[src/rtl/imem_loader.sv]
// rtl/imem_loader.sv - packs a little-endian byte stream into 32-bit words and programs instruction memory
// Core is held in reset until a range-checked image has been completely written.
module imem_loader #(
  parameter int IMEM_DEPTH      = 2048,
  parameter int IMEM_ADDR_WIDTH = $clog2(IMEM_DEPTH)
) (
  input  logic                       clk,
  input  logic                       rst_,
  input  logic                       i_start,
  input  logic [IMEM_ADDR_WIDTH-1:0] i_base_addr,
  input  logic [IMEM_ADDR_WIDTH:0]   i_len_words,
  input  logic                       i_valid,
  input  logic [7:0]                 i_data,
  output logic                       o_ready,
  output logic                       o_we,
  output logic [IMEM_ADDR_WIDTH-1:0] o_addr,
  output logic [31:0]                o_wdata,
  output logic                       o_busy,
  output logic                       o_done,
  output logic                       o_err,
  output logic                       o_core_rst_,
  output logic [15:0]                o_csum
);

  localparam int AW = IMEM_ADDR_WIDTH;
  localparam logic [AW+1:0] DEPTH_W = (AW+2)'(IMEM_DEPTH);

  typedef enum logic [1:0] {
    S_IDLE  = 2'd0,
    S_LOAD  = 2'd1,
    S_WRITE = 2'd2,
    S_DONE  = 2'd3
  } state_t;

  state_t        state_q;
  logic [AW-1:0] base_q;
  logic [AW:0]   len_q;
  logic [AW:0]   word_cnt_q;
  logic [1:0]    byte_cnt_q;
  logic [23:0]   lanes_q;
  logic [15:0]   csum_q;
  logic          err_q;
  logic [AW-1:0] addr_q;
  logic [31:0]   wdata_q;

  logic [AW+1:0] end_addr_d;
  logic [AW:0]   word_cnt_d;

  // Widened so base + len can exceed the depth without wrapping.
  assign end_addr_d = {2'b00, i_base_addr} + {1'b0, i_len_words};
  assign word_cnt_d = word_cnt_q + (AW+1)'(1);

  always_ff @(posedge clk or negedge rst_) begin
    if (!rst_) begin
      state_q    <= S_IDLE;
      base_q     <= '0;
      len_q      <= '0;
      word_cnt_q <= '0;
      byte_cnt_q <= '0;
      lanes_q    <= '0;
      csum_q     <= '0;
      err_q      <= 1'b0;
      addr_q     <= '0;
      wdata_q    <= '0;
    end else begin
      case (state_q)
        S_IDLE, S_DONE: begin
          if (i_start) begin
            base_q     <= i_base_addr;
            len_q      <= i_len_words;
            csum_q     <= '0;
            err_q      <= 1'b0;
            byte_cnt_q <= '0;
            word_cnt_q <= '0;
            if (end_addr_d > DEPTH_W) begin
              err_q   <= 1'b1;
              state_q <= S_DONE;
            end else if (i_len_words == '0) begin
              state_q <= S_DONE;
            end else begin
              state_q <= S_LOAD;
            end
          end
        end
        S_LOAD: begin
          if (i_valid) begin
            csum_q     <= csum_q + {8'h00, i_data};
            byte_cnt_q <= byte_cnt_q + 2'd1;
            case (byte_cnt_q)
              2'd0: lanes_q[7:0]   <= i_data;
              2'd1: lanes_q[15:8]  <= i_data;
              2'd2: lanes_q[23:16] <= i_data;
              default: begin
                addr_q  <= base_q + word_cnt_q[AW-1:0];
                wdata_q <= {i_data, lanes_q};
                state_q <= S_WRITE;
              end
            endcase
          end
        end
        S_WRITE: begin
          word_cnt_q <= word_cnt_d;
          byte_cnt_q <= '0;
          state_q    <= (word_cnt_d == len_q) ? S_DONE : S_LOAD;
        end
        default: state_q <= S_IDLE;
      endcase
    end
  end

  assign o_ready     = (state_q == S_LOAD);
  assign o_we        = (state_q == S_WRITE);
  assign o_busy      = (state_q == S_LOAD) || (state_q == S_WRITE);
  assign o_done      = (state_q == S_DONE);
  assign o_err       = err_q;
  assign o_core_rst_ = (state_q == S_DONE) && !err_q;
  assign o_addr      = addr_q;
  assign o_wdata     = wdata_q;
  assign o_csum      = csum_q;

endmodule

[config.mk]
export PLATFORM = ihp-sg13g2
export DESIGN_NAME = imem_loader
export DESIGN_NICKNAME = d
export VERILOG_FILES = /design/src/rtl/imem_loader.sv
export SDC_FILE = /design/constraint.sdc
export NUM_CORES = 1
export LEC_CHECK = 0
export ABC_AREA = 1
export BUFFER_PORTS_ARGS = -buffer_cell sg13g2_buf_4
export CAP_MARGIN = 10
export CORE_MARGIN = 24
export CORE_UTILIZATION = 55
export CTS_CLUSTER_DIAMETER = 80
export DETAILED_ROUTE_END_ITERATION = 10
export PLACE_DENSITY = 0.79
export SYNTH_ARGS = -nofsm -noshare
export SYNTH_HDL_FRONTEND = slang
export SYNTH_SLANG_ARGS = --single-unit
[constraint.sdc]
create_clock -name clk -period 3.45 [get_ports clk]
set_clock_uncertainty 0.05 [all_clocks]
set_input_delay 0 -clock clk [delete_from_list [all_inputs] [get_ports clk]]
set_output_delay 0 -clock clk [all_outputs]
set_load 0.005 [all_outputs]
==> results of run 1 <==
[worst paths after layout]
check	end	slack, ns	depth (start not counted)
max in group asynchronous	o_wdata[17]	2.16	6
worst min-delay path	base_q[1]	0.15	4
worst max register to register	o_wdata[12]	1.32	12
worst max-delay path	o_wdata[12]	1.32	12
worst min register to register	o_wdata[18]	0.24	2
min in group asynchronous	len_q[1]	0.18	2
[state kept, by name, indices dropped and copies added, names as in the netlist]
register and count:
o_wdata 32, lanes_q 24, o_csum 16, len_q 12
word_cnt_q 12, base_q 11, o_addr 11, byte_cnt_q 2
state_q 2, o_err 1
[layout by cell type, fill, tap and decap left out, drive strengths merged, types with 4 or more instances in the layout]
cell type,count
nand3,27
o21ai,70
xor2,20
nor3,9
inv,98
nand2b,13
a21oi,64
buf,194
nor2b,4
mux2,16
nor2,83
nand4,7
dlygate4sd3,34
dfrbpq,123
nand2,151
xnor2,23
[metal layers]
metal | share of wire [%] | up-vias | track usage, % | routed length (um)
Metal2 | 52 | 2646 | 23.71 | 12900
Metal3 | 44 | 202 | 14.16 | 10860
Metal5 | 0.0040 | - | 0 | 1
Metal4 | 4.3 | 2 | 0.09788 | 1062
Metal1 | - | 2862 | - | -
[report_power, final]
group          internal [uW]  switching (uW)
Combinational            704             726
Clock                   1380             561
Sequential              2740             257
Total                   4820            1540
[cell families (layout without fill, tap and decap cells)]
group	after synthesis	in the layout	synth area share, %
simple gates	298	298	21.04
compound gates	136	136	11.07
flops	123	123	53.45
buf+inv	117	326	6.325
xor+xnor	43	43	5.537
mux	16	16	2.575
[through the flow]
stage               hold slack (ns)  area (um2)  instances  setup WS (ns)
global route                 0.1427       14920        942          1.135
CTS                          0.1320       14920        942          1.388
finish                       0.1469       14920        942          1.315
floorplan                   0.03559       11270        733          1.772
detailed placement           0.1285       12840        854          1.433
global placement             0.1278       12840        854          1.619
[worst reg2reg max path, stage delays in order, from the launching register on]
cell	delay, ns
dfrbpq_1	0.19
inv_1	0.05
nor2_1	0.15
inv_1	0.11
nor2_1	0.14
inv_1	0.18
nor2_1	0.25
buf_1	0.17
buf_1	0.17
buf_1	0.20
buf_1	0.20
nor2_1	0.07
a21oi_1	0.08
[area by class of cell]
cell class	instances	area [um2]	share of cell area, %
Timing Repair Buffer	179	2326	15.59
Clock buffer	49	1504	10.08
Sequential cell	123	6026	40.38
Multi-Input combinational cell	493	4534	30.38
Clock inverter	5	27.22	0.1824
Inverter	93	506.2	3.392
==> results by stage, run 1 <==
Status:
- The run finished, with violations left.
- The final reports fail on fanout limit.

STA:
- Measured against its own limit, the worst slew margin works out to a little over four fifths.
- The max-fanout violation count came to 1.
- The max-slew violation count is 0.
- The maximum achievable frequency is between 400 and 500 MHz.
- The final critical-path share of the clock period is around three fifths.
- The setup TNS is 0 ns.
- The post-layout minimum cycle time is about 2.1 ns.
- Setup repair after global routing left no endpoint under its margin.
- The transition time of the tightest slew-check pin is between 0.3 and 0.4 ns.
- The number of failing setup endpoints in the final timing report is 0.
- The final hold violation count came to 0.

Die:
- The die is roughly 190 um wide.
- For this configuration, the core starts out at a cell density of a little under three fifths.
- 100 I/O pins were placed.
- The die is 191.2 um tall.
- The placement row count is 37.
- The core region is ~20,000 um2.
- The design received a total of 0 well taps at floorplan.
- The die covers about 37,000 um2.

Setup path:
- STA classifies the critical path startpoint as a flip-flop.
- Walking the worst path, the cells encountered are inv_1 > nor2_1 > inv_1 > nor2_1 > inv_1 > nor2_1 > buf_1 > buf_1 > buf_1 > buf_1 > nor2_1 > a21oi_1.
- Data on the critical path is required at its endpoint by between 3 and 4 ns.
- Among all stages on the critical path, the largest delay is contributed by nor2_1.
- At the worst endpoint, the arrival time is approximately 2.3 ns.
- The worst setup path is of the reg -> reg kind.
- The critical path contains buffers and inverters numbering 7 combined.
- On the worst path, the slowest cell contributes a delay of around 0.25 ns.
- The reg-to-reg startpoint is state_q[0].
- The critical path starts at state_q[0].
- Among cell families on the critical path, the largest total delay comes from buffers and inverters.
- In this run the worst path has a maximum fanout of 8.
- STA classifies the critical path endpoint as a flip-flop.

Yosys:
- The number of synthesized register bits is around 120.
- Ranked by instance count, the synthesized netlist is headed by nand2_1, dfrbpq_1, inv_1, nor2_1, o21ai_1.
- Counting distinct cell types in the post-synthesis netlist gives 27.
- The share of synthesized area in the top cell type comes to 53.45%.
- The gate count of the mapped netlist is 733.
- In the post-synthesis netlist, the biggest area contributors are dfrbpq_1, nand2_1, o21ai_1.
- For this run, the number of Yosys warnings is 1.
- The cell area that synthesis handed to floorplanning was approximately 11,000 um2.
- Of the synthesized area, sequential elements account for a little over half.
- The most numerous cell in the Yosys netlist is nand2_1.
- dfrbpq_1 takes more of the synthesized area than any other cell.
- In this run the mean area of a mapped cell was 15.38 um2.
- Counting every net in the synthesized netlist gives roughly 770.
- The flip-flop cell with the highest count after synthesis is dfrbpq_1.

Place:
- The post-DP HPWL is between 15,000 and 20,000 um.
- The routability congestion estimate is approximately 0.54.
- In this run the tool buffered the top-level ports with 99 buffer cells.

Drt:
- The detail route stage leaves a number of antenna-violating nets equal to 0.
- Summing over every cut layer, the via total after detailed routing is ~5,700.
- Summed over all layers, the routed wires come to between 20,000 and 25,000 um.
- The pre-antenna-repair detailed-routing pass consisted of 4 iterations.
- The DRC violation count after routing is 0.
- The vias per cell is about 6.1.
- Dividing the detail-routed wire length by the instance count gives about 26 um.
- The first routing iteration left approximately 400 violations.

Global route:
- The number of antenna violations at the first check in global routing is 0.
- The overall overflow remaining after global route is 0.
- The via count of the first global-routing pass is 5,569.
- Global routing consumed, over all layers together, 9.226% of the routing resources.
- The largest net degree at the start of global routing is 17.
- The global-route wire length before repair is just under 40,000 um.

Final layout:
- The antenna cell count is 0.
- The area growth from synthesis to layout is 32.38%.
- In the final design database the tool counted slightly below 1,000 nets.
- The fill cell total of the finished layout is between 700 and 800.
- Cells fill about three quarters of the core in the end.
- Cells with a size suffix above 1 make up about 18% of the layout.

Run:
- Max-cap violations in this run came to 0.

Clock network:
- Clock latency on the worst-skew pair, taken at its later pin, is roughly 0.37 ns.
- The clock slew seen by the registers of the worst setup and hold paths is about 0.02 ns.
- For this design, the sink count on the clock tree is 123.
- The total of cells resized after clock tree synthesis is 0.
- No sink is reached through more buffers than the 3 on the longest clock path.
- The cell at the root of the clock tree is buf_8.
- The number of setup buffers added after CTS is 0.
- TritonCTS built the clock tree.
- CTS built an H-tree with a depth of 5.
- Buffers inserted during clock tree synthesis total 49.
- After clock tree synthesis, the flow added hold-fix buffers numbering 34.

Power:
- In this run the power density over the cells is about 430 nW/um2.
- For this design the static power due to leakage is 0.4667 uW.
- IR analysis of the VDD net gives a maximum drop of between 3000 and 4000 uV.
- Total power for the finished layout comes to between 6000 and 7000 uW.

Hold path:
- The worst hold path begins at i_base_addr[1].
- The min-delay analysis places its worst path in the category in -> reg.
Note: power is estimated with default switching activity, not from simulation.
==> inputs of run 2 (changes only) <==
- clock period: 3.45 -> 2.1 ns (I/O delays scaled with it)
==> run 2 against run 1 <==
Effect of this change: the flow still finishes with violations (fanout limit); utilization increased by 0.70 points; sequential cell count unchanged; count of clock-buffer cells in the layout unchanged; maximum frequency increased by 14%; largest cell class unchanged; highest routed layer unchanged.
==> results by stage, run 2 (synthesis gave the netlist of run 1 again) <==
STA:
- The max-slew violation count is 0 (unchanged).
- Setup repair after global routing left no endpoint under its margin.
- The maximum achievable frequency is 534.8 MHz (+14%).
- The number of failing setup endpoints in the final timing report came to 0 (unchanged).
- The max-fanout violation count is 1 (unchanged).
- The setup TNS was 0 ns (unchanged).
- The post-layout minimum cycle time is 1.870 ns (-0.2652 ns).
- The worst-case headroom to the max-slew limit is 84.66% (about the same).
- The final critical-path share of the clock period was 89.03% (+27 points).
- The final hold violation count is 0 (unchanged).
- The transition time of the tightest slew-check pin was 0.3847 ns (-0.0002635 ns).

Final layout:
- The fill cell total of the finished layout is 788 (+3.7%).
- The number of flip-flops under the largest register name is 32 (unchanged).
- The antenna cell count is 0 (unchanged).
- The area occupied by registers was 6027 um2 (about the same).
- Leaving out fill and tap cells, the most frequent cells in the layout are nand2_1, dfrbpq_1, buf_4.
- The layout overhead on the synthesized area is 33.62%.
- The fraction of layout instances using a drive strength above 1 is 18.10% (+0.58 points).
- The library cell used most frequently in the layout, excluding fill and tap cells, is nand2_1.
- The multi-input combinational cell area is 4534 um2 (unchanged).
- The number of nets in the layout was 988 (+1.4%).

Clock network:
- The cell at the root of the clock tree is buf_8.
- The number of H-tree levels is 5 (unchanged).
- The clock buffer count from CTS is 49 (unchanged).
- The clock latency on the worst-skew pair is 0.36 ns (about the same).
- TritonCTS built the clock tree.
- The largest buffer count on any clock path is 3 (unchanged).
- The number of clock sinks came to 123 (unchanged).
- The clock slew seen by the registers of the worst setup and hold paths is 0.02 ns (about the same).

Drt:
- The count of TritonRoute iterations in the first routing pass is 5 (+1).
- The vias per cell is 5.876 (-3.1%).
- The count of nets left with antenna violations after detail routing was 0 (unchanged).
- The number of vias in the routed layout was 5,617 (-1.7%).
- The routed length per instance is 25.43 um (-3.5%).
- The DRC violation count after routing came to 0 (unchanged).
- The number of design-rule violations left by the first detailed-router iteration is 345 (-14%).
- The wire length reported by the detailed router was 24,310 um (-2.1%).

Global route:
- The routing usage on Metal2 is 22.88% (-0.83 points).
- The overall overflow remaining after global route is 0 (unchanged).
- The via count of the first global-routing pass is 5,671 (+1.8%).
- The number of antenna violations at the first check in global routing is 0 (unchanged).
- The global-route wire length before repair is 38,430 um (-0.21%).
- The fraction of Metal3 tracks used by global routing was 14.34% (+0.18 points).
- The global routing's busiest layer is Metal2.
- The global-route track usage on Metal4 is 0.07341% (-0.024 points).
- The overall routing resource usage is 9.089% (-0.14 points).
- The largest net degree at the start of global routing is 17 (unchanged).

Place:
- The routability congestion estimate is 0.5394 (+0.39%).
- The post-DP HPWL is 17,470 um (+1.7%).
- The count of input and output buffers is 99 (unchanged).

Hold path:
- The path class of the tightest hold or removal check is in -> reg.

Power:
- The overall power consumption is 10,450 uW (+64%).
- The largest vdd supply drop came to 9032 uV (+180%).
- The leakage component of the power is 0.4536 uW (-2.8%).
- The total power divided by cell area is 693.6 nW/um2 (+63%).

Status:
- The checks that failed: fanout limit.
- The flow ran to the end, but the final reports show violations.

Die:
- The number of well taps came to 0 (unchanged).
- The effective utilization at floorplan was 56.35% (unchanged).
- The placement row count came to 37 (unchanged).
- The die outline width is 191.2 um (unchanged).
- The area of the die is 36,540 um2 (unchanged).
- The top-level I/O count came to 100 (unchanged).
- The die outline height is 191.2 um (unchanged).
- The placeable core region is 20,010 um2 (unchanged).

Setup path:
- The worst setup path is launched from a flip-flop.
- The start-to-end type of the worst setup path is reg -> reg.
- The maximum fanout along the worst path is 3 (-5).
- The arrival time of data at the critical path endpoint came to 2.06 ns (-0.26 ns).
- The required time of the critical path is 2.29 ns (-1.34 ns).
- STA classifies the critical path endpoint as a flip-flop.

Run:
- The number of maximum-capacitance violations is 0 (unchanged).
==> run 2: changes by cell type in the layout (fill, tap and decap cells not counted), sizes merged <==
cell         before  now
buf             194  207
dlygate4sd3      34   35
==> run 2: layout make-up <==
cell class | count | share of cell area [%]
flip-flops and latches | 123 | 40.01
repair buffers | 193 | 16.36
clock inverters | 5 | 0.1807
multi-input cells | 493 | 30.10
inverters | 93 | 3.361
clock buffers | 49 | 9.986
==> run 2: final timing paths <==
path | from | end | slack [ns] | depth (start not counted)
worst max register to register | o_csum[1] | o_csum[11] | 0.23 | 17
max in group asynchronous | rst_ | o_wdata[17] | 1.10 | 5
min in group asynchronous | rst_ | len_q[0] | 0.18 | 2
worst max-delay path | o_csum[1] | o_csum[11] | 0.23 | 17
worst min register to register | lanes_q[4] | lanes_q[4] | 0.24 | 2
worst min-delay path | i_len_words[6] | len_q[6] | 0.15 | 4
==> run 2: worst max-delay path, stage by stage (launching register included) <==
cell and delay (ns):
dfrbpq_1 0.21, xor2_1 0.16, nand2_2 0.07, o21ai_1 0.09
nand2_2 0.07, o21ai_1 0.09, nand2_2 0.07, o21ai_1 0.08
nand2_2 0.10, nand2_2 0.06, nand2_2 0.06, nand2b_2 0.04
nand3_1 0.15, nand2_2 0.07, nand3_1 0.13, nor3_2 0.12
nor2_1 0.06, nor2_1 0.07
==> run 2: what timing repair did <==
action,4_1_cts,5_1_grt
setup endpoints to repair,0,1
hold buffers,35,0
resized for setup,0,1
endpoints found under the hold margin,84,0
setup buffers,0,4
==> run 2: power by group <==
part,switching [uW],internal (uW),total (uW)
registers,415,4500,4920
clock network,901,2260,3160
logic,1190,1180,2370
==> run 2: metal layers <==
| metal | wire length, um | share of wire (%) |
|---|---|---|
| Metal2 | 12840 | 53 |
| Metal3 | 10590 | 44 |
| Metal4 | 862 | 3.5 |
| Metal5 | 20 | 0.082 |
==> run 2: stage by stage <==
stage	std cells	utilization [%]	instance area [um2]	hold slack [ns]	setup slack [ns]
after global placement	863	64.63	12930	0.1268	0.2690
after CTS	952	75.14	15030	0.1314	0.1253
after global routing	956	75.29	15060	0.1420	0.02628
final	956	75.29	15060	0.1522	0.2303
after detailed placement	863	64.63	12930	0.1271	0.1431
after floorplan	733	-	11270	0.03559	0.4223
==> inputs of run 3 (changes only) <==
- ABC_AREA: 1 -> 0
- PLACE_DENSITY: 0.79 -> 0.78
==> run 3 against run 2 <==
Effect of this change: wire length is 11% higher; largest power group unchanged; die area rose by 7.5%; worst hold slack improved by 0.0089 ns; global-route usage rose by 0.27 points; the run still ends with fanout limit unresolved; first-iteration DRC count up 19%; non-clock buffer count down 1.
==> results by stage, run 3 <==
Status:
- The run finished, with violations left.
- The final reports fail on fanout limit.

Global route:
- The number of antenna violations at the first check in global routing was 0 (unchanged).
- The overall overflow remaining after global route came to 0 (unchanged).
- The overall routing resource usage is 9.362% (+0.27 points).
- The via count of the first global-routing pass is 5,956 (+5.0%).
- The largest net degree at the start of global routing was 17 (unchanged).
- The global-route wire length before repair is 42,320 um (+10%).

Clock network:
- The number of H-tree levels is 5 (unchanged).
- TritonCTS built the clock tree.
- The clock latency on the worst-skew pair is 0.36 ns (about the same).
- The clock slew seen by the registers of the worst setup and hold paths came to 0.02 ns (about the same).
- The cell at the root of the clock tree is buf_8.
- The number of clock sinks was 123 (unchanged).
- The total of cells resized after clock tree synthesis came to 0 (unchanged).
- The largest buffer count on any clock path came to 3 (unchanged).
- The clock buffer count from CTS was 49 (unchanged).

Drt:
- The count of nets left with antenna violations after detail routing is 0 (unchanged).
- The DRC violation count after routing is 0 (unchanged).
- The wire length on Metal2 came to 14,710 um (+15%).
- The number of design-rule violations left by the first detailed-router iteration is 411 (+19%).
- The vias per cell is 6.477 (+10%).
- The count of TritonRoute iterations in the first routing pass was 5 (unchanged).
- The routed length per instance is 29.75 um (+17%).
- The number of vias in the routed layout is 5,868 (+4.5%).
- The Metal3 layer wire length in the routed design came to 11,320 um (+6.9%).
- The wire length reported by the detailed router is 26,950 um (+11%).
- The total Metal4 wirelength after detailed routing came to 911 um (+5.7%).

Yosys:
- Of all cell types, the one taking the most synthesized area is dfrbpq_1.
- By area the synthesized netlist is led by dfrbpq_1, mux2_1, o21ai_1.
- Yosys instantiated no cell more often than dfrbpq_1.
- The number of synthesized register bits is 123 (unchanged).
- The area fraction of the dominant cell type after synthesis came to 48.56% (-4.9 points).
- The synthesized cell area is 12,410 um2 (+10%).
- The share of synthesized area occupied by flip-flops and latches came to 48.56% (-4.9 points).
- The post-synthesis xor/xnor area fraction came to 5.966% (+0.43 points).
- The fraction of the mapped netlist area in compound gates is 11.14% (+0.065 points).
- The mean post-synth cell area is 17.26 um2 (+12%).
- The gate count of the mapped netlist is 719 (-1.9%).
- Counting instances in the post-synthesis netlist gives the leading cell types as dfrbpq_1, nand2_1, mux2_1, o21ai_1, buf_1.
- The number of nets produced by synthesis is 754 (-1.8%).
- The count of synthesis-stage warnings from yosys was 1 (unchanged).
- The proportion of synthesized area in mux cells is 11.41% (+8.8 points).
- The simple-gate area share of the yosys netlist is 17.56% (-3.5 points).
- The main combinational cell family by area after synthesis is simple AND/OR/NAND/NOR gates.
- The number of distinct library cells after synthesis is 35 (+30%).
- For this run, the leading register cell type out of synthesis is dfrbpq_1.

STA:
- The max-slew violation count came to 0 (unchanged).
- The maximum achievable frequency is 509.8 MHz (-4.7%).
- The final critical-path share of the clock period is 93.41% (+4.4 points).
- The number of failing setup endpoints in the final timing report is 0 (unchanged).
- The setup TNS came to 0 ns (unchanged).
- The transition time of the tightest slew-check pin is 0.3182 ns (-0.06655 ns).
- Setup repair after global routing left no endpoint under its margin.
- The worst-case headroom to the max-slew limit is 87.31% (+2.7 points).
- The post-layout minimum cycle time came to 1.962 ns (+0.09185 ns).
- The final hold violation count came to 0 (unchanged).
- The max-fanout violation count is 1 (unchanged).

Final layout:
- The area of all placed cells without fillers is 15,820 um2 (+5.0%).
- The area occupied by registers is 6026 um2 (about the same).
- The multi-input combinational cell area came to 5717 um2 (+26%).
- The layout overhead on the synthesized area is 27.50%.
- The fraction of layout instances using a drive strength above 1 is 17.11% (-0.99 points).
- The number of flip-flops under the largest register name is 32 (unchanged).
- The antenna cell count is 0 (unchanged).
- The top cell types in the final layout, fill and taps aside, are dfrbpq_1, buf_4, nand2_1.
- The fill cell total of the finished layout is 894 (+13%).
- The most common cell after layout, fill and taps aside is dfrbpq_1.
- The number of nets in the layout is 938 (-5.1%).

Setup path:
- The maximum fanout along the worst path was 8 (+5).
- Walking the worst path, the cells encountered are and4_1 > and4_2 > nand4_1 > buf_2 > or4_1 > nand4_1 > nand4_1 > a22oi_1 > nand3_1 > o21ai_1.
- The capture point of the worst reg-to-reg path is state_q[1].
- The number of cell instances on the worst register-to-register path came to 10 (-7).
- The cell that appears most often on the critical path is nand4_1.
- Grouping stages by cell kind, the critical path spends the most delay in simple AND/OR/NAND/NOR gates.
- The worst-path cell with the longest stage delay is and4_1.
- STA classifies the critical path endpoint as a flip-flop.
- The required time of the critical path is 2.28 ns (about the same).
- The reg-to-reg startpoint is word_cnt_q[2].
- The critical path is of the reg -> reg type.
- The biggest cell delay along the critical path was 0.27 ns (+0.06 ns).
- The type of origin of the critical path is a flip-flop.
- The arrival time of data at the critical path endpoint is 2.14 ns (+0.08 ns).
- The minimum setup slack among reg-to-reg paths came to 0.14 ns (-0.09 ns).
- The count of buffer and inverter cells on the critical path is 1 (+1).

Die:
- The number of well taps is 0 (unchanged).
- The placement row count is 39 (+5.4%).
- The area of the die came to 39,290 um2 (+7.5%).
- The top-level I/O count came to 100 (unchanged).
- The placeable core region came to 22,080 um2 (+10%).
- The die outline width was 198.2 um (+3.7%).
- The die outline height is 198.2 um (+3.7%).
- The effective utilization at floorplan came to 56.20% (-0.14 points).

Hold path:
- The kind of path behind the tightest hold check is in -> reg.
- The number of instances on the worst hold path is 4 (unchanged).
- The path with the worst hold slack has its endpoint at len_q[10].
- The startpoint identified for the worst hold timing path is i_len_words[10].

Place:
- The post-DP HPWL is 19,030 um (+8.9%).
- The count of input and output buffers is 99 (unchanged).
- The post-place instance area is 13,700 um2 (+6.0%).
- The routability congestion estimate is 0.5391 (about the same).

Power:
- The largest vdd supply drop is 8005 uV (-11%).
- The leakage component of the power is 0.5424 uW (+20%).
- The total power divided by cell area is 593.9 nW/um2 (-14%).
- The overall power consumption was 9396 uW (-10%).

Run:
- The number of maximum-capacitance violations came to 0 (unchanged).
[run 3: changes by cell type after synthesis, moves of 11 or more]
cell	before	now
inv_1	93	21
nand2_1	142	79
mux2_1	16	78
nor2_1	80	43
a21oi_1	63	36
buf_1	22	44
and2_1	0	16
a21o_1	1	13
a22oi_1	0	11
[run 3: power by group]
group | switching [uW] | total, uW | internal (uW)
combinational | 779 | 1720 | 945
clock | 924 | 3180 | 2260
sequential | 401 | 4490 | 4090
total | 2100 | 9400 | 7290
[run 3: kinds of logic (layout without fill, tap and decap cells)]
kind of cell,Yosys count,count (layout)
AO/OA/AOI/OAI,139,139
flip-flops,123,123
buffers and inverters,80,267
AND/OR/NAND/NOR,248,248
XOR/XNOR,51,51
multiplexers,78,78
[run 3: what timing repair did]
item | 4_1_cts | 5_1_grt
setup buffers | 0 | 2
endpoints found under the hold margin | 79 | 0
hold buffers | 35 | 0
endpoints found under the setup margin | 0 | 1
[run 3: stage by stage]
step / utilization (%) / setup slack [ns] / hold WS, ns / cells
after floorplan: - / 0.3382 / 0.04557 / 719
after global placement: 62.06 / 0.2017 / 0.1298 / 815
after detailed placement: 62.06 / 0.09260 / 0.1302 / 815
after CTS: 71.59 / 0.07454 / 0.1305 / 904
after global routing: 71.66 / 0.02430 / 0.1595 / 906
final: 71.66 / 0.1384 / 0.1611 / 906
[run 3: final cells by class]
type	count	share of cell area [%]
clock buffers	49	9.507
clock inverters	5	0.1720
inverters	21	0.7225
multi-input cells	516	36.14
flip-flops and latches	123	38.08
repair buffers	192	15.38
[run 3: routing by layer]
metal	global-route usage [%]	vias to the layer above	part of all wire [%]
Metal1	-	2962	-
Metal2	24.47	2725	55
Metal3	14.05	179	42
Metal4	0.1020	2	3.4
Metal5	0	-	0.059
[run 3: how the worst max path moves through the flow]
stage	cells past startpoint	from	to	slack, ns
after floorplan	12	word_cnt_q[1]	state_q[1]	0.34
after global placement	9	word_cnt_q[2]	state_q[1]	0.20
after detailed placement	9	word_cnt_q[2]	state_q[1]	0.09
after CTS	9	word_cnt_q[2]	state_q[1]	0.07
after global routing	10	word_cnt_q[0]	o_addr[9]	0.02
final	10	word_cnt_q[2]	state_q[1]	0.14
[run 3: worst min-delay path: stages]
cell and delay, ns:
dlygate4sd3_1 0.37, buf_4 0.09, nand2_1 0.04, o21ai_1 0.04
